File: src/rtl/ps2_host_tx_if.sv
// ps2_host_tx_if
//   Byte handshake between a command source (CPU bus controller or a fixed
//   command sequencer) and the PS/2 host transmitter.
//   Signals:
//     tx_data  [7:0]  command byte            (master -> slave)
//     tx_valid        byte offered            (master -> slave)
//     tx_ready        transmitter can accept  (slave  -> master)
//   A byte moves on a clock edge where tx_valid && tx_ready. The master
//   holds tx_valid and tx_data until that edge.
interface ps2_host_tx_if;
    logic [7:0] tx_data;
    logic       tx_valid;
    logic       tx_ready;

    modport master (output tx_data, output tx_valid, input tx_ready);
    modport slave  (input tx_data, input tx_valid, output tx_ready);
endinterface

File: src/rtl/ps2_host_tx.sv
// ps2_host_tx
//   PS/2 host-to-device transmitter. Sends one command byte (e.g. 0xED set
//   LEDs, 0xFF reset) to the keyboard using the host request-to-send sequence:
//   inhibit the clock, drive the start bit, release the clock, then shift the
//   data out on the falling edges the device generates.
//   Ports:
//     CLOCK_50     in   system clock, 50 MHz
//     reset        in   asynchronous, active-low
//     tx_if        slave side of the byte handshake (tx_data/tx_valid/tx_ready)
//     ps2_clk_in   in   raw PS2_CLK pin level (asynchronous)
//     ps2_dat_in   in   raw PS2_DAT pin level (asynchronous)
//     ps2_clk_oe   out  1 = pull PS2_CLK low, 0 = release
//     ps2_dat_oe   out  1 = pull PS2_DAT low, 0 = release
//     busy         out  frame in progress; the receiver ignores the lines meanwhile
//     tx_done      out  one-cycle pulse, device acknowledged the frame
//     tx_error     out  one-cycle pulse, device nacked or the frame timed out
//   Parameters:
//     INHIBIT_CYC  cycles the clock line is held low before request-to-send
//     TIMEOUT_CYC  cycles allowed from request-to-send until the lines go idle
module ps2_host_tx #(
    parameter int INHIBIT_CYC = 5000,
    parameter int TIMEOUT_CYC = 750000
) (
    input  logic         CLOCK_50,
    input  logic         reset,
    ps2_host_tx_if.slave tx_if,
    input  logic         ps2_clk_in,
    input  logic         ps2_dat_in,
    output logic         ps2_clk_oe,
    output logic         ps2_dat_oe,
    output logic         busy,
    output logic         tx_done,
    output logic         tx_error
);

    localparam logic [2:0] IDLE      = 3'd0;
    localparam logic [2:0] INHIBIT   = 3'd1;
    localparam logic [2:0] REQ       = 3'd2;
    localparam logic [2:0] DATA      = 3'd3;
    localparam logic [2:0] ACK       = 3'd4;
    localparam logic [2:0] WAIT_IDLE = 3'd5;
    localparam logic [2:0] DONE      = 3'd6;
    localparam logic [2:0] ERR       = 3'd7;

    localparam logic [19:0] INHIBIT_LAST = 20'(INHIBIT_CYC - 1);
    localparam logic [19:0] TIMEOUT_LAST = 20'(TIMEOUT_CYC - 1);
    localparam logic [19:0] CNT_MAX      = 20'hF_FFFF;

    // PS/2 uses odd parity: the parity bit makes the count of ones in data+parity odd.
    function automatic logic odd_parity(input logic [7:0] data);
        return ~^data;
    endfunction

    logic [2:0]  clk_sync_r;
    logic [1:0]  dat_sync_r;
    logic [2:0]  state_r;
    logic [2:0]  state_nx_s;
    logic [19:0] cnt_r;
    logic [19:0] cnt_nx_s;
    logic [19:0] cnt_inc_s;
    logic [3:0]  edge_r;
    logic [3:0]  edge_nx_s;
    logic [9:0]  shift_r;
    logic [9:0]  shift_nx_s;
    logic        dat_oe_nx_s;
    logic        clk_oe_r;
    logic        dat_oe_r;
    logic        busy_r;
    logic        done_r;
    logic        error_r;
    logic        ready_r;
    logic        clk_s;
    logic        dat_s;
    logic        fall_s;
    logic        accept_s;
    logic        timeout_s;

    assign clk_s     = clk_sync_r[1];
    assign dat_s     = dat_sync_r[1];
    assign fall_s    = clk_sync_r[2] & ~clk_sync_r[1];
    assign accept_s  = tx_if.tx_valid & ready_r;
    assign timeout_s = (cnt_r == TIMEOUT_LAST);

    // Two-stage pin synchronisers; the third clock stage holds the previous synchronised level.
    always_ff @(posedge CLOCK_50 or negedge reset) begin
        if (!reset) begin
            clk_sync_r <= 3'b111;
            dat_sync_r <= 2'b11;
        end else begin
            clk_sync_r <= {clk_sync_r[1:0], ps2_clk_in};
            dat_sync_r <= {dat_sync_r[0], ps2_dat_in};
        end
    end

    // Saturating increment shared by the inhibit and timeout phases.
    always_comb begin
        if (cnt_r == CNT_MAX) begin
            cnt_inc_s = cnt_r;
        end else begin
            cnt_inc_s = cnt_r + 20'd1;
        end
    end

    // Next-state logic: frame sequencing, bit shifting and timeout supervision.
    always_comb begin
        state_nx_s  = state_r;
        cnt_nx_s    = cnt_inc_s;
        edge_nx_s   = edge_r;
        shift_nx_s  = shift_r;
        dat_oe_nx_s = dat_oe_r;
        case (state_r)
            IDLE: begin
                cnt_nx_s    = 20'd0;
                dat_oe_nx_s = 1'b0;
                if (accept_s) begin
                    state_nx_s = INHIBIT;
                    shift_nx_s = {1'b1, odd_parity(tx_if.tx_data), tx_if.tx_data};
                end else begin
                    state_nx_s = IDLE;
                end
            end
            INHIBIT: begin
                if (cnt_r == INHIBIT_LAST) begin
                    // Start bit goes out together with the clock release.
                    state_nx_s  = REQ;
                    cnt_nx_s    = 20'd0;
                    edge_nx_s   = 4'd0;
                    dat_oe_nx_s = 1'b1;
                end else begin
                    state_nx_s = INHIBIT;
                end
            end
            REQ: begin
                if (timeout_s) begin
                    state_nx_s  = ERR;
                    dat_oe_nx_s = 1'b0;
                end else begin
                    state_nx_s = DATA;
                end
            end
            DATA: begin
                // Timeout wins over a falling edge in the same cycle.
                if (timeout_s) begin
                    state_nx_s  = ERR;
                    dat_oe_nx_s = 1'b0;
                end else if (fall_s) begin
                    // Edges 1..8 data LSB first, 9 parity, 10 stop (released line).
                    dat_oe_nx_s = ~shift_r[0];
                    shift_nx_s  = {1'b0, shift_r[9:1]};
                    edge_nx_s   = edge_r + 4'd1;
                    if (edge_r == 4'd9) begin
                        state_nx_s = ACK;
                    end else begin
                        state_nx_s = DATA;
                    end
                end else begin
                    state_nx_s = DATA;
                end
            end
            ACK: begin
                if (timeout_s) begin
                    state_nx_s  = ERR;
                    dat_oe_nx_s = 1'b0;
                end else if (fall_s) begin
                    edge_nx_s = 4'd11;
                    if (dat_s) begin
                        state_nx_s = ERR;
                    end else begin
                        state_nx_s = WAIT_IDLE;
                    end
                end else begin
                    state_nx_s = ACK;
                end
            end
            WAIT_IDLE: begin
                // Further clock edges here are ignored; only both lines idle ends the frame.
                if (timeout_s) begin
                    state_nx_s  = ERR;
                    dat_oe_nx_s = 1'b0;
                end else if (clk_s && dat_s) begin
                    state_nx_s = DONE;
                end else begin
                    state_nx_s = WAIT_IDLE;
                end
            end
            DONE: begin
                state_nx_s  = IDLE;
                cnt_nx_s    = 20'd0;
                dat_oe_nx_s = 1'b0;
            end
            ERR: begin
                state_nx_s  = IDLE;
                cnt_nx_s    = 20'd0;
                dat_oe_nx_s = 1'b0;
            end
            default: begin
                state_nx_s  = IDLE;
                cnt_nx_s    = 20'd0;
                dat_oe_nx_s = 1'b0;
            end
        endcase
    end

    // State, counters and frame shift register.
    always_ff @(posedge CLOCK_50 or negedge reset) begin
        if (!reset) begin
            state_r <= IDLE;
            cnt_r   <= 20'd0;
            edge_r  <= 4'd0;
            shift_r <= 10'd0;
        end else begin
            state_r <= state_nx_s;
            cnt_r   <= cnt_nx_s;
            edge_r  <= edge_nx_s;
            shift_r <= shift_nx_s;
        end
    end

    // Outputs registered from the next state so they change on the same edge as the state.
    always_ff @(posedge CLOCK_50 or negedge reset) begin
        if (!reset) begin
            clk_oe_r <= 1'b0;
            dat_oe_r <= 1'b0;
            busy_r   <= 1'b0;
            done_r   <= 1'b0;
            error_r  <= 1'b0;
            ready_r  <= 1'b1;
        end else begin
            clk_oe_r <= (state_nx_s == INHIBIT);
            dat_oe_r <= dat_oe_nx_s;
            busy_r   <= (state_nx_s != IDLE);
            done_r   <= (state_nx_s == DONE);
            error_r  <= (state_nx_s == ERR);
            ready_r  <= (state_nx_s == IDLE);
        end
    end

    assign ps2_clk_oe     = clk_oe_r;
    assign ps2_dat_oe     = dat_oe_r;
    assign busy           = busy_r;
    assign tx_done        = done_r;
    assign tx_error       = error_r;
    assign tx_if.tx_ready = ready_r;

endmodule
File: src/flat_wrapper.sv
// flat-port wrapper written by rule: the top's interface ports become plain ports
module ps2_host_tx_flat 
#(
    parameter int INHIBIT_CYC = 5000,
    parameter int TIMEOUT_CYC = 750000
)
  (CLOCK_50, reset, ps2_clk_in, ps2_dat_in, ps2_clk_oe, ps2_dat_oe, busy, tx_done, tx_error, tx_if_tx_data, tx_if_tx_valid, tx_if_tx_ready);
  ps2_host_tx_if tx_if_i ();
  input  logic CLOCK_50;
  input  logic reset;
  input  logic ps2_clk_in;
  input  logic ps2_dat_in;
  output logic ps2_clk_oe;
  output logic ps2_dat_oe;
  output logic busy;
  output logic tx_done;
  output logic tx_error;
  input wire logic [$bits(tx_if_i.tx_data)-1:0] tx_if_tx_data;
  input wire logic [$bits(tx_if_i.tx_valid)-1:0] tx_if_tx_valid;
  output wire logic [$bits(tx_if_i.tx_ready)-1:0] tx_if_tx_ready;
  assign tx_if_i.tx_data = tx_if_tx_data;
  assign tx_if_i.tx_valid = tx_if_tx_valid;
  assign tx_if_tx_ready = tx_if_i.tx_ready;
  ps2_host_tx #(.INHIBIT_CYC(INHIBIT_CYC), .TIMEOUT_CYC(TIMEOUT_CYC)) u_core (.CLOCK_50(CLOCK_50), .reset(reset), .tx_if(tx_if_i), .ps2_clk_in(ps2_clk_in), .ps2_dat_in(ps2_dat_in), .ps2_clk_oe(ps2_clk_oe), .ps2_dat_oe(ps2_dat_oe), .busy(busy), .tx_done(tx_done), .tx_error(tx_error));
endmodule
File: config.mk
export PLATFORM = ihp-sg13g2
export DESIGN_NAME = ps2_host_tx_flat
export DESIGN_NICKNAME = d
export VERILOG_FILES = /design/src/rtl/ps2_host_tx_if.sv /design/src/rtl/ps2_host_tx.sv /design/src/flat_wrapper.sv
export SDC_FILE = /design/constraint.sdc
export NUM_CORES = 1
export LEC_CHECK = 0
export BUFFER_PORTS_ARGS = -buffer_cell sg13g2_buf_2
export CAP_MARGIN = 25
export CORE_MARGIN = 18
export CORE_UTILIZATION = 35
export DETAILED_ROUTE_END_ITERATION = 16
export RECOVER_POWER = 100
export SYNTH_ARGS = -nofsm -noshare
export SYNTH_HDL_FRONTEND = slang
export SYNTH_SLANG_ARGS = --single-unit
File: constraint.sdc
create_clock -name CLOCK_50 -period 1.8 [get_ports CLOCK_50]
set_input_delay 0.18 -clock CLOCK_50 [delete_from_list [all_inputs] [get_ports CLOCK_50]]
set_output_delay 0.18 -clock CLOCK_50 [all_outputs]
set_load 0.005 [all_outputs]
==> results of run 1 <==
[cells by family (layout without fill, tap and decap cells)]
| kind of cell | after synthesis | count (layout) | synth area share (%) |
|---|---|---|---|
| DFF | 48 | 48 | 51.4 |
| buffers and inverters | 18 | 56 | 4.72 |
| and+or+nand+nor | 106 | 106 | 21.4 |
| xor gates and xnor gates | 19 | 19 | 6.03 |
| muxes | 18 | 18 | 7.14 |
| AOI/OAI and AO/OA | 41 | 41 | 9.32 |
[layer usage]
metal,up-vias,routed length (um),track usage [%]
Metal1,989,-,-
Metal2,838,3880,11.4
Metal3,17,2980,7.19
Metal4,0,49,0
Metal5,-,0,0
[sequential cells by signal (all words and copies together) (netlist names)]
signal / count
u_core.tx_done: 1
u_core.cnt_r: 20
u_core.tx_error: 1
u_core.edge_r: 4
u_core.ps2_clk_oe: 1
u_core.tx_if.tx_ready: 1
u_core.dat_sync_r: 2
u_core.shift_r: 10
u_core.ps2_dat_oe: 1
u_core.busy: 1
u_core.state_r: 3
u_core.clk_sync_r: 3
[where the power goes]
part / switching (mW) / internal, mW
Combinational: 0.0281 / 0.0234
Clock: 0.222 / 0.184
Sequential: 0.00146 / 1.42
Total: 0.252 / 1.62
[cells in the final DEF, fill, tap and decap left out, types with 7 or more instances in the layout]
| master | n |
|---|---|
| nand3_1 | 11 |
| nor2b_1 | 10 |
| a21oi_1 | 22 |
| buf_4 | 9 |
| nand2b_1 | 8 |
| xor2_1 | 7 |
| nor3_1 | 8 |
| nand2_1 | 21 |
| mux2_1 | 18 |
| buf_1 | 27 |
| buf_2 | 11 |
| o21ai_1 | 11 |
| nor2_1 | 15 |
| xnor2_1 | 12 |
| dfrbpq_1 | 48 |
| inv_1 | 9 |
[final cells by class]
cell class	count	area (um2)	area share [%]
flip-flops and latches	48	2350	48.9
multi-input cells	184	1980	41.2
repair buffers	38	296	6.16
clock buffers	9	131	2.72
inverters	9	49.0	1.02
[worst max path at each step]
stage / from / endpoint
after floorplan: u_core.cnt_r[10] / u_core.shift_r[8]
after global routing: u_core.cnt_r[5] / u_core.cnt_r[0]
final: u_core.cnt_r[0] / u_core.shift_r[4]
after detailed placement: u_core.cnt_r[0] / u_core.shift_r[4]
after global placement: u_core.cnt_r[3] / u_core.shift_r[1]
after CTS: u_core.cnt_r[0] / u_core.shift_r[4]
[worst register-to-register path, stage by stage, from the launching register on]
cell      delay, ns
dfrbpq_1       0.23
and4_1         0.19
buf_1          0.16
nand2b_2       0.07
or4_1          0.17
a21oi_1        0.22
buf_1          0.22
mux2_1         0.19
[stage by stage]
step / instances / worst slack (ns) / total power [mW] / utilization [%]
final: 288 / 0.232 / 1.88 / 37.2
after CTS: 288 / 0.314 / 1.90 / 37.6
after floorplan: 250 / 0.539 / 1.46 / -
after detailed placement: 279 / 0.326 / 1.49 / 36.6
after global placement: 279 / 0.371 / 1.49 / 36.6
after global routing: 288 / 0.118 / 1.94 / 37.2
==> flow_metrics.py, run 1 <==
metrics = {
    "run_status": {
        "status": "complete, no violations",
    },
    "grt": {
        "antenna_found_initial": 0,
        "first_global_vias": 1895,
        "track_usage_pct": 4.53,
        "grt-ovfl-total": 0,
        "grt_max_degree": 9,
        "grt_pass1_wl_um": 11500,
    },
    "worst_setup_path": {
        "r2r-start": "u_core.cnt_r[0]",
        "crit_path_frequent_cell": "buf_1",
        "worst_path_max_delay_cell": "dfrbpq_1",
        "cp.arrival_ns": 1.69,
        "slowest_delay_ns": 0.23,
        "ff2ff_setup_slack_ns": 0.23,
        "critPathBufInv": 2,
        "r2r-end": "u_core.shift_r[4]",
        "path_depth": 7,
        "worstPathRequired_ns": 1.92,
        "crit_path_end_kind": "flip-flop",
        "path_class": "reg -> reg",
        "cpLargestDelayFamily": "simple AND/OR/NAND/NOR gates",
        "worstPathCellList": "and4_1, buf_1, nand2b_2, or4_1, a21oi_1, buf_1, mux2_1",
        "cp-start-kind": "flip-flop",
        "cp_max_fo": 7,
        "r2r_cells": 7,
    },
    "place": {
        "numPortBuffers": 18,
        "gp_congestion": 0.447,
        "dp_hpwl_um": 5320,
        "place_area_um2": 4720,
    },
    "sta": {
        "drv_fanout": 0,
        "fin_setup_tns_ns": 0,
        "setup_viol": 0,
        "drv_slew": 0,
        "max_clock_freq_mhz": 638,
        "skew_ns": 0.00514,
        "hold_violations": 0,
        "whs_ns": 0.0534,
        "min_period_ns": 1.57,
        "rsz0062_at_grt": "false",
        "period_share_pct": 87.1,
        "relSlewSlack_pct": 85.1,
        "tightest_slew_ns": 0.373,
    },
    "clock_tree": {
        "postCtsHoldBufs": 0,
        "ctsResizeCount": 0,
        "cts.sinks": 48,
        "cts-buffers-inserted": 9,
        "h-tree-depth": 3,
        "ctsLongestPathBuffers": 2,
        "clk_pin_slew_ns": 0.04,
        "clk-insertion-delay-late_ns": 0.23,
        "root_buffer": "buf_4",
        "postCtsSetupBuffers": 0,
        "cts_tree": "done",
    },
    "layout": {
        "drive_above_1_share_pct": 9.38,
        "diodes": 0,
        "layout.nets": 303,
        "design_area_um2": 4800,
        "final.fill_count": 817,
        "area_delta_synth_final_pct": 5.04,
    },
    "power_and_ir_drop": {
        "irDropWorstVdd_uv": 3710,
        "cellPowerDensity_nw_per_um2": 391,
        "power.static_leakage_nw": 524,
    },
    "floorplanning": {
        "dieHeight_um": 150,
        "initial_core_util_pct": 35.5,
        "coreArea_um2": 12900,
        "fp.dieArea_um2": 22600,
        "die_width_um": 150,
        "rows": 30,
        "taps": 0,
        "pin_count": 19,
    },
    "synth": {
        "yosysSeqAreaShare_pct": 51.4,
        "avgSynthCellArea_um2": 18.3,
        "synth_top_area_share_pct": 51.4,
        "ys_ff_latch": 48,
        "yosysTopAreaCell": "dfrbpq_1",
        "synth.area.top_cells": "dfrbpq_1, mux2_1, xnor2_1",
        "syn_inst": 250,
        "synth.most_common_cell": "dfrbpq_1",
        "yosys_warnings": 1,
        "synth_cell_type_count": 34,
        "synthesis.nets": 263,
        "synth_common_cells": "dfrbpq_1, nand2_1, a21oi_1, mux2_1, nor2_1",
        "synthFlopType": "dfrbpq_1",
        "netlist_area_um2": 4570,
    },
    "route": {
        "firstDrtPassIters": 4,
        "via_count": 1844,
        "wl_per_cell_um": 24.0,
        "drc": 0,
        "routed_wl_um": 6910,
        "dr.first_iter.drc_count": 103,
        "antenna_left": 0,
        "viasPerCell": 6.40,
    },
    "min_path": {
        "hold_depth": 2,
        "worstHoldStart": "ps2_dat_in",
        "holdPathEnd": "u_core.dat_sync_r[0]",
        "hp-class": "in -> reg",
    },
    "job": {
        "cap_viol_max_count": 0,
    },
}
No activity file was read; power rests on OpenSTA's default activity.
==> run 2, diff against run 1 <==
- MAX_ROUTING_LAYER: unset -> Metal4
- SLEW_MARGIN: unset -> 10
- TNS_END_PERCENT: unset -> 20
==> run 2 against run 1 <==
Effect of this change:
- largest cell class unchanged
- maximum frequency shrank 0.28%
- clock skew about the same
- flip-flop and latch count stayed put
- wire length is 0.65% higher
- utilization did not move
- via count fell by 0.27%
- design area is the same
- register-to-register slack hardly changed
- first-iteration DRC count down 3.9%
- highest routed layer unchanged
==> flow_metrics.py, run 2 (synthesis gave the netlist of run 1 again) <==
metrics = {
    "layout": {
        "area_delta_synth_final_pct": 5.04,
        "regMostFlops": "u_core.cnt_r",
        "largest_register_ffs": 20,
        "layout_commonest_cell": "dfrbpq_1",
        "diodes": 0,
        "layout.nets": 303,
        "final.fill_count": 817,
        "drive_above_1_share_pct": 9.38,
        "top_regs": "u_core.cnt_r (20), u_core.shift_r (10), u_core.edge_r (4)",
        "final_cell_mix": "dfrbpq_1, buf_1, a21oi_1",
    },
    "floorplanning": {
        "taps": 0,
        "pin_count": 19,
        "initial_core_util_pct": 35.5,
        "fp.dieArea_um2": 22600,
        "rows": 30,
        "coreArea_um2": 12900,
        "die_width_um": 150,
        "dieHeight_um": 150,
    },
    "clock_tree": {
        "cts_tree": "done",
        "postCtsHoldBufs": 0,
        "clk_pin_slew_ns": 0.04,
        "root_buffer": "buf_4",
        "cts.sinks": 48,
        "h-tree-depth": 3,
        "ctsLongestPathBuffers": 2,
        "cts-buffers-inserted": 9,
        "clk-insertion-delay-late_ns": 0.23,
        "ctsResizeCount": 0,
        "postCtsSetupBuffers": 0,
    },
    "worst_setup_path": {
        "critPathBufInv": 2,
        "crit_path_end_kind": "flip-flop",
        "worstPathRequired_ns": 1.92,
        "cp-start-kind": "flip-flop",
        "path_class": "reg -> reg",
        "r2r-start": "u_core.cnt_r[0]",
        "ff2ff_setup_slack_ns": 0.23,
        "worst_path_max_delay_cell": "dfrbpq_1",
        "r2r_cells": 7,
        "slowest_delay_ns": 0.23,
        "cp_max_fo": 7,
        "worstPathCellList": "and4_1, buf_1, nand2b_2, or4_1, a21oi_1, buf_1, mux2_1",
        "cp.arrival_ns": 1.69,
        "cpLargestDelayFamily": "simple AND/OR/NAND/NOR gates",
        "r2r-end": "u_core.shift_r[4]",
        "crit_path_frequent_cell": "buf_1",
    },
    "place": {
        "numPortBuffers": 18,
        "pre_cts_ws_ns": 0.326,
        "gp_congestion": 0.547,
        "dp_hpwl_um": 5320,
    },
    "sta": {
        "skew_ns": 0.00539,
        "rsz0062_at_grt": "false",
        "setup_viol": 0,
        "tightest_slew_ns": 0.372,
        "max_clock_freq_mhz": 636,
        "min_period_ns": 1.57,
        "fin_setup_tns_ns": 0,
        "setup_ws_ns": 0.227,
        "relSlewSlack_pct": 85.2,
        "drv_slew": 0,
        "period_share_pct": 87.4,
        "drv_fanout": 0,
        "hold_violations": 0,
    },
    "route": {
        "dr.first_iter.drc_count": 99,
        "firstDrtPassIters": 4,
        "drc": 0,
        "wl_per_cell_um": 24.1,
        "via_count": 1839,
        "routed_wl_um": 6960,
        "antenna_left": 0,
        "viasPerCell": 6.39,
    },
    "min_path": {
        "hold_depth": 2,
        "hp-class": "in -> reg",
        "holdPathEnd": "u_core.dat_sync_r[0]",
        "worstHoldStart": "ps2_dat_in",
    },
    "run_status": {
        "status": "complete, no violations",
    },
    "grt": {
        "grt-ovfl-total": 0,
        "first_global_vias": 1917,
        "grt_pass1_wl_um": 11500,
        "grt_max_degree": 9,
        "antenna_found_initial": 0,
        "track_usage_pct": 6.31,
    },
    "power_and_ir_drop": {
        "power_mw": 1.88,
        "cellPowerDensity_nw_per_um2": 391,
        "irDropWorstVdd_uv": 3730,
        "power.static_leakage_nw": 524,
    },
    "job": {
        "cap_viol_max_count": 0,
    },
}
==> run 2: how the worst max path moves through the flow <==
| stage | endpoint | depth (start not counted) | startpoint |
|---|---|---|---|
| 2_1_floorplan | u_core.shift_r[8] | 7 | u_core.cnt_r[10] |
| 3_3_place_gp | u_core.shift_r[1] | 7 | u_core.cnt_r[3] |
| 3_5_place_dp | u_core.shift_r[4] | 7 | u_core.cnt_r[0] |
| 4_1_cts | u_core.shift_r[4] | 7 | u_core.cnt_r[0] |
| 5_1_grt | u_core.cnt_r[0] | 7 | u_core.cnt_r[5] |
| 6_report | u_core.shift_r[4] | 7 | u_core.cnt_r[0] |
==> run 2: through the flow <==
stage | hold WS [ns] | utilization (%) | area (um2) | instances
floorplan | 0.184 | - | 4570 | 250
global placement | 0.185 | 36.6 | 4720 | 279
detailed placement | 0.184 | 36.6 | 4720 | 279
CTS | 0.0402 | 37.6 | 4850 | 288
global route | 0.0238 | 37.2 | 4800 | 288
finish | 0.0514 | 37.2 | 4800 | 288
==> run 2: routing by layer <==
metal | vias to the layer above | GRT usage [%] | wire [um]
Metal4 | 0 | 0 | 45
Metal5 | - | - | 0
Metal3 | 17 | 7.12 | 3000
Metal2 | 837 | 11.6 | 3910
Metal1 | 985 | - | -
==> run 2: worst reg2reg max path: stages, from the launching register on <==
cell and delay, ns:
dfrbpq_1 0.23, and4_1 0.20, buf_1 0.16, nand2b_2 0.07
or4_1 0.17, a21oi_1 0.22, buf_1 0.22, mux2_1 0.19
==> run 2: where the power goes <==
part	total, mW	switching, mW	internal (mW)
clock network	0.408	0.224	0.184
registers	1.42	0.00145	1.42
logic	0.0519	0.0285	0.0234
total	1.88	0.254	1.62
==> run 2: final cells by class <==
type	instances	area, um2	share of cell area [%]
inverter	9	49.0	1.02
multi-input combinational	184	1980	41.2
sequential	48	2350	48.9
timing repair buffer	38	296	6.16
clock buffer	9	131	2.72
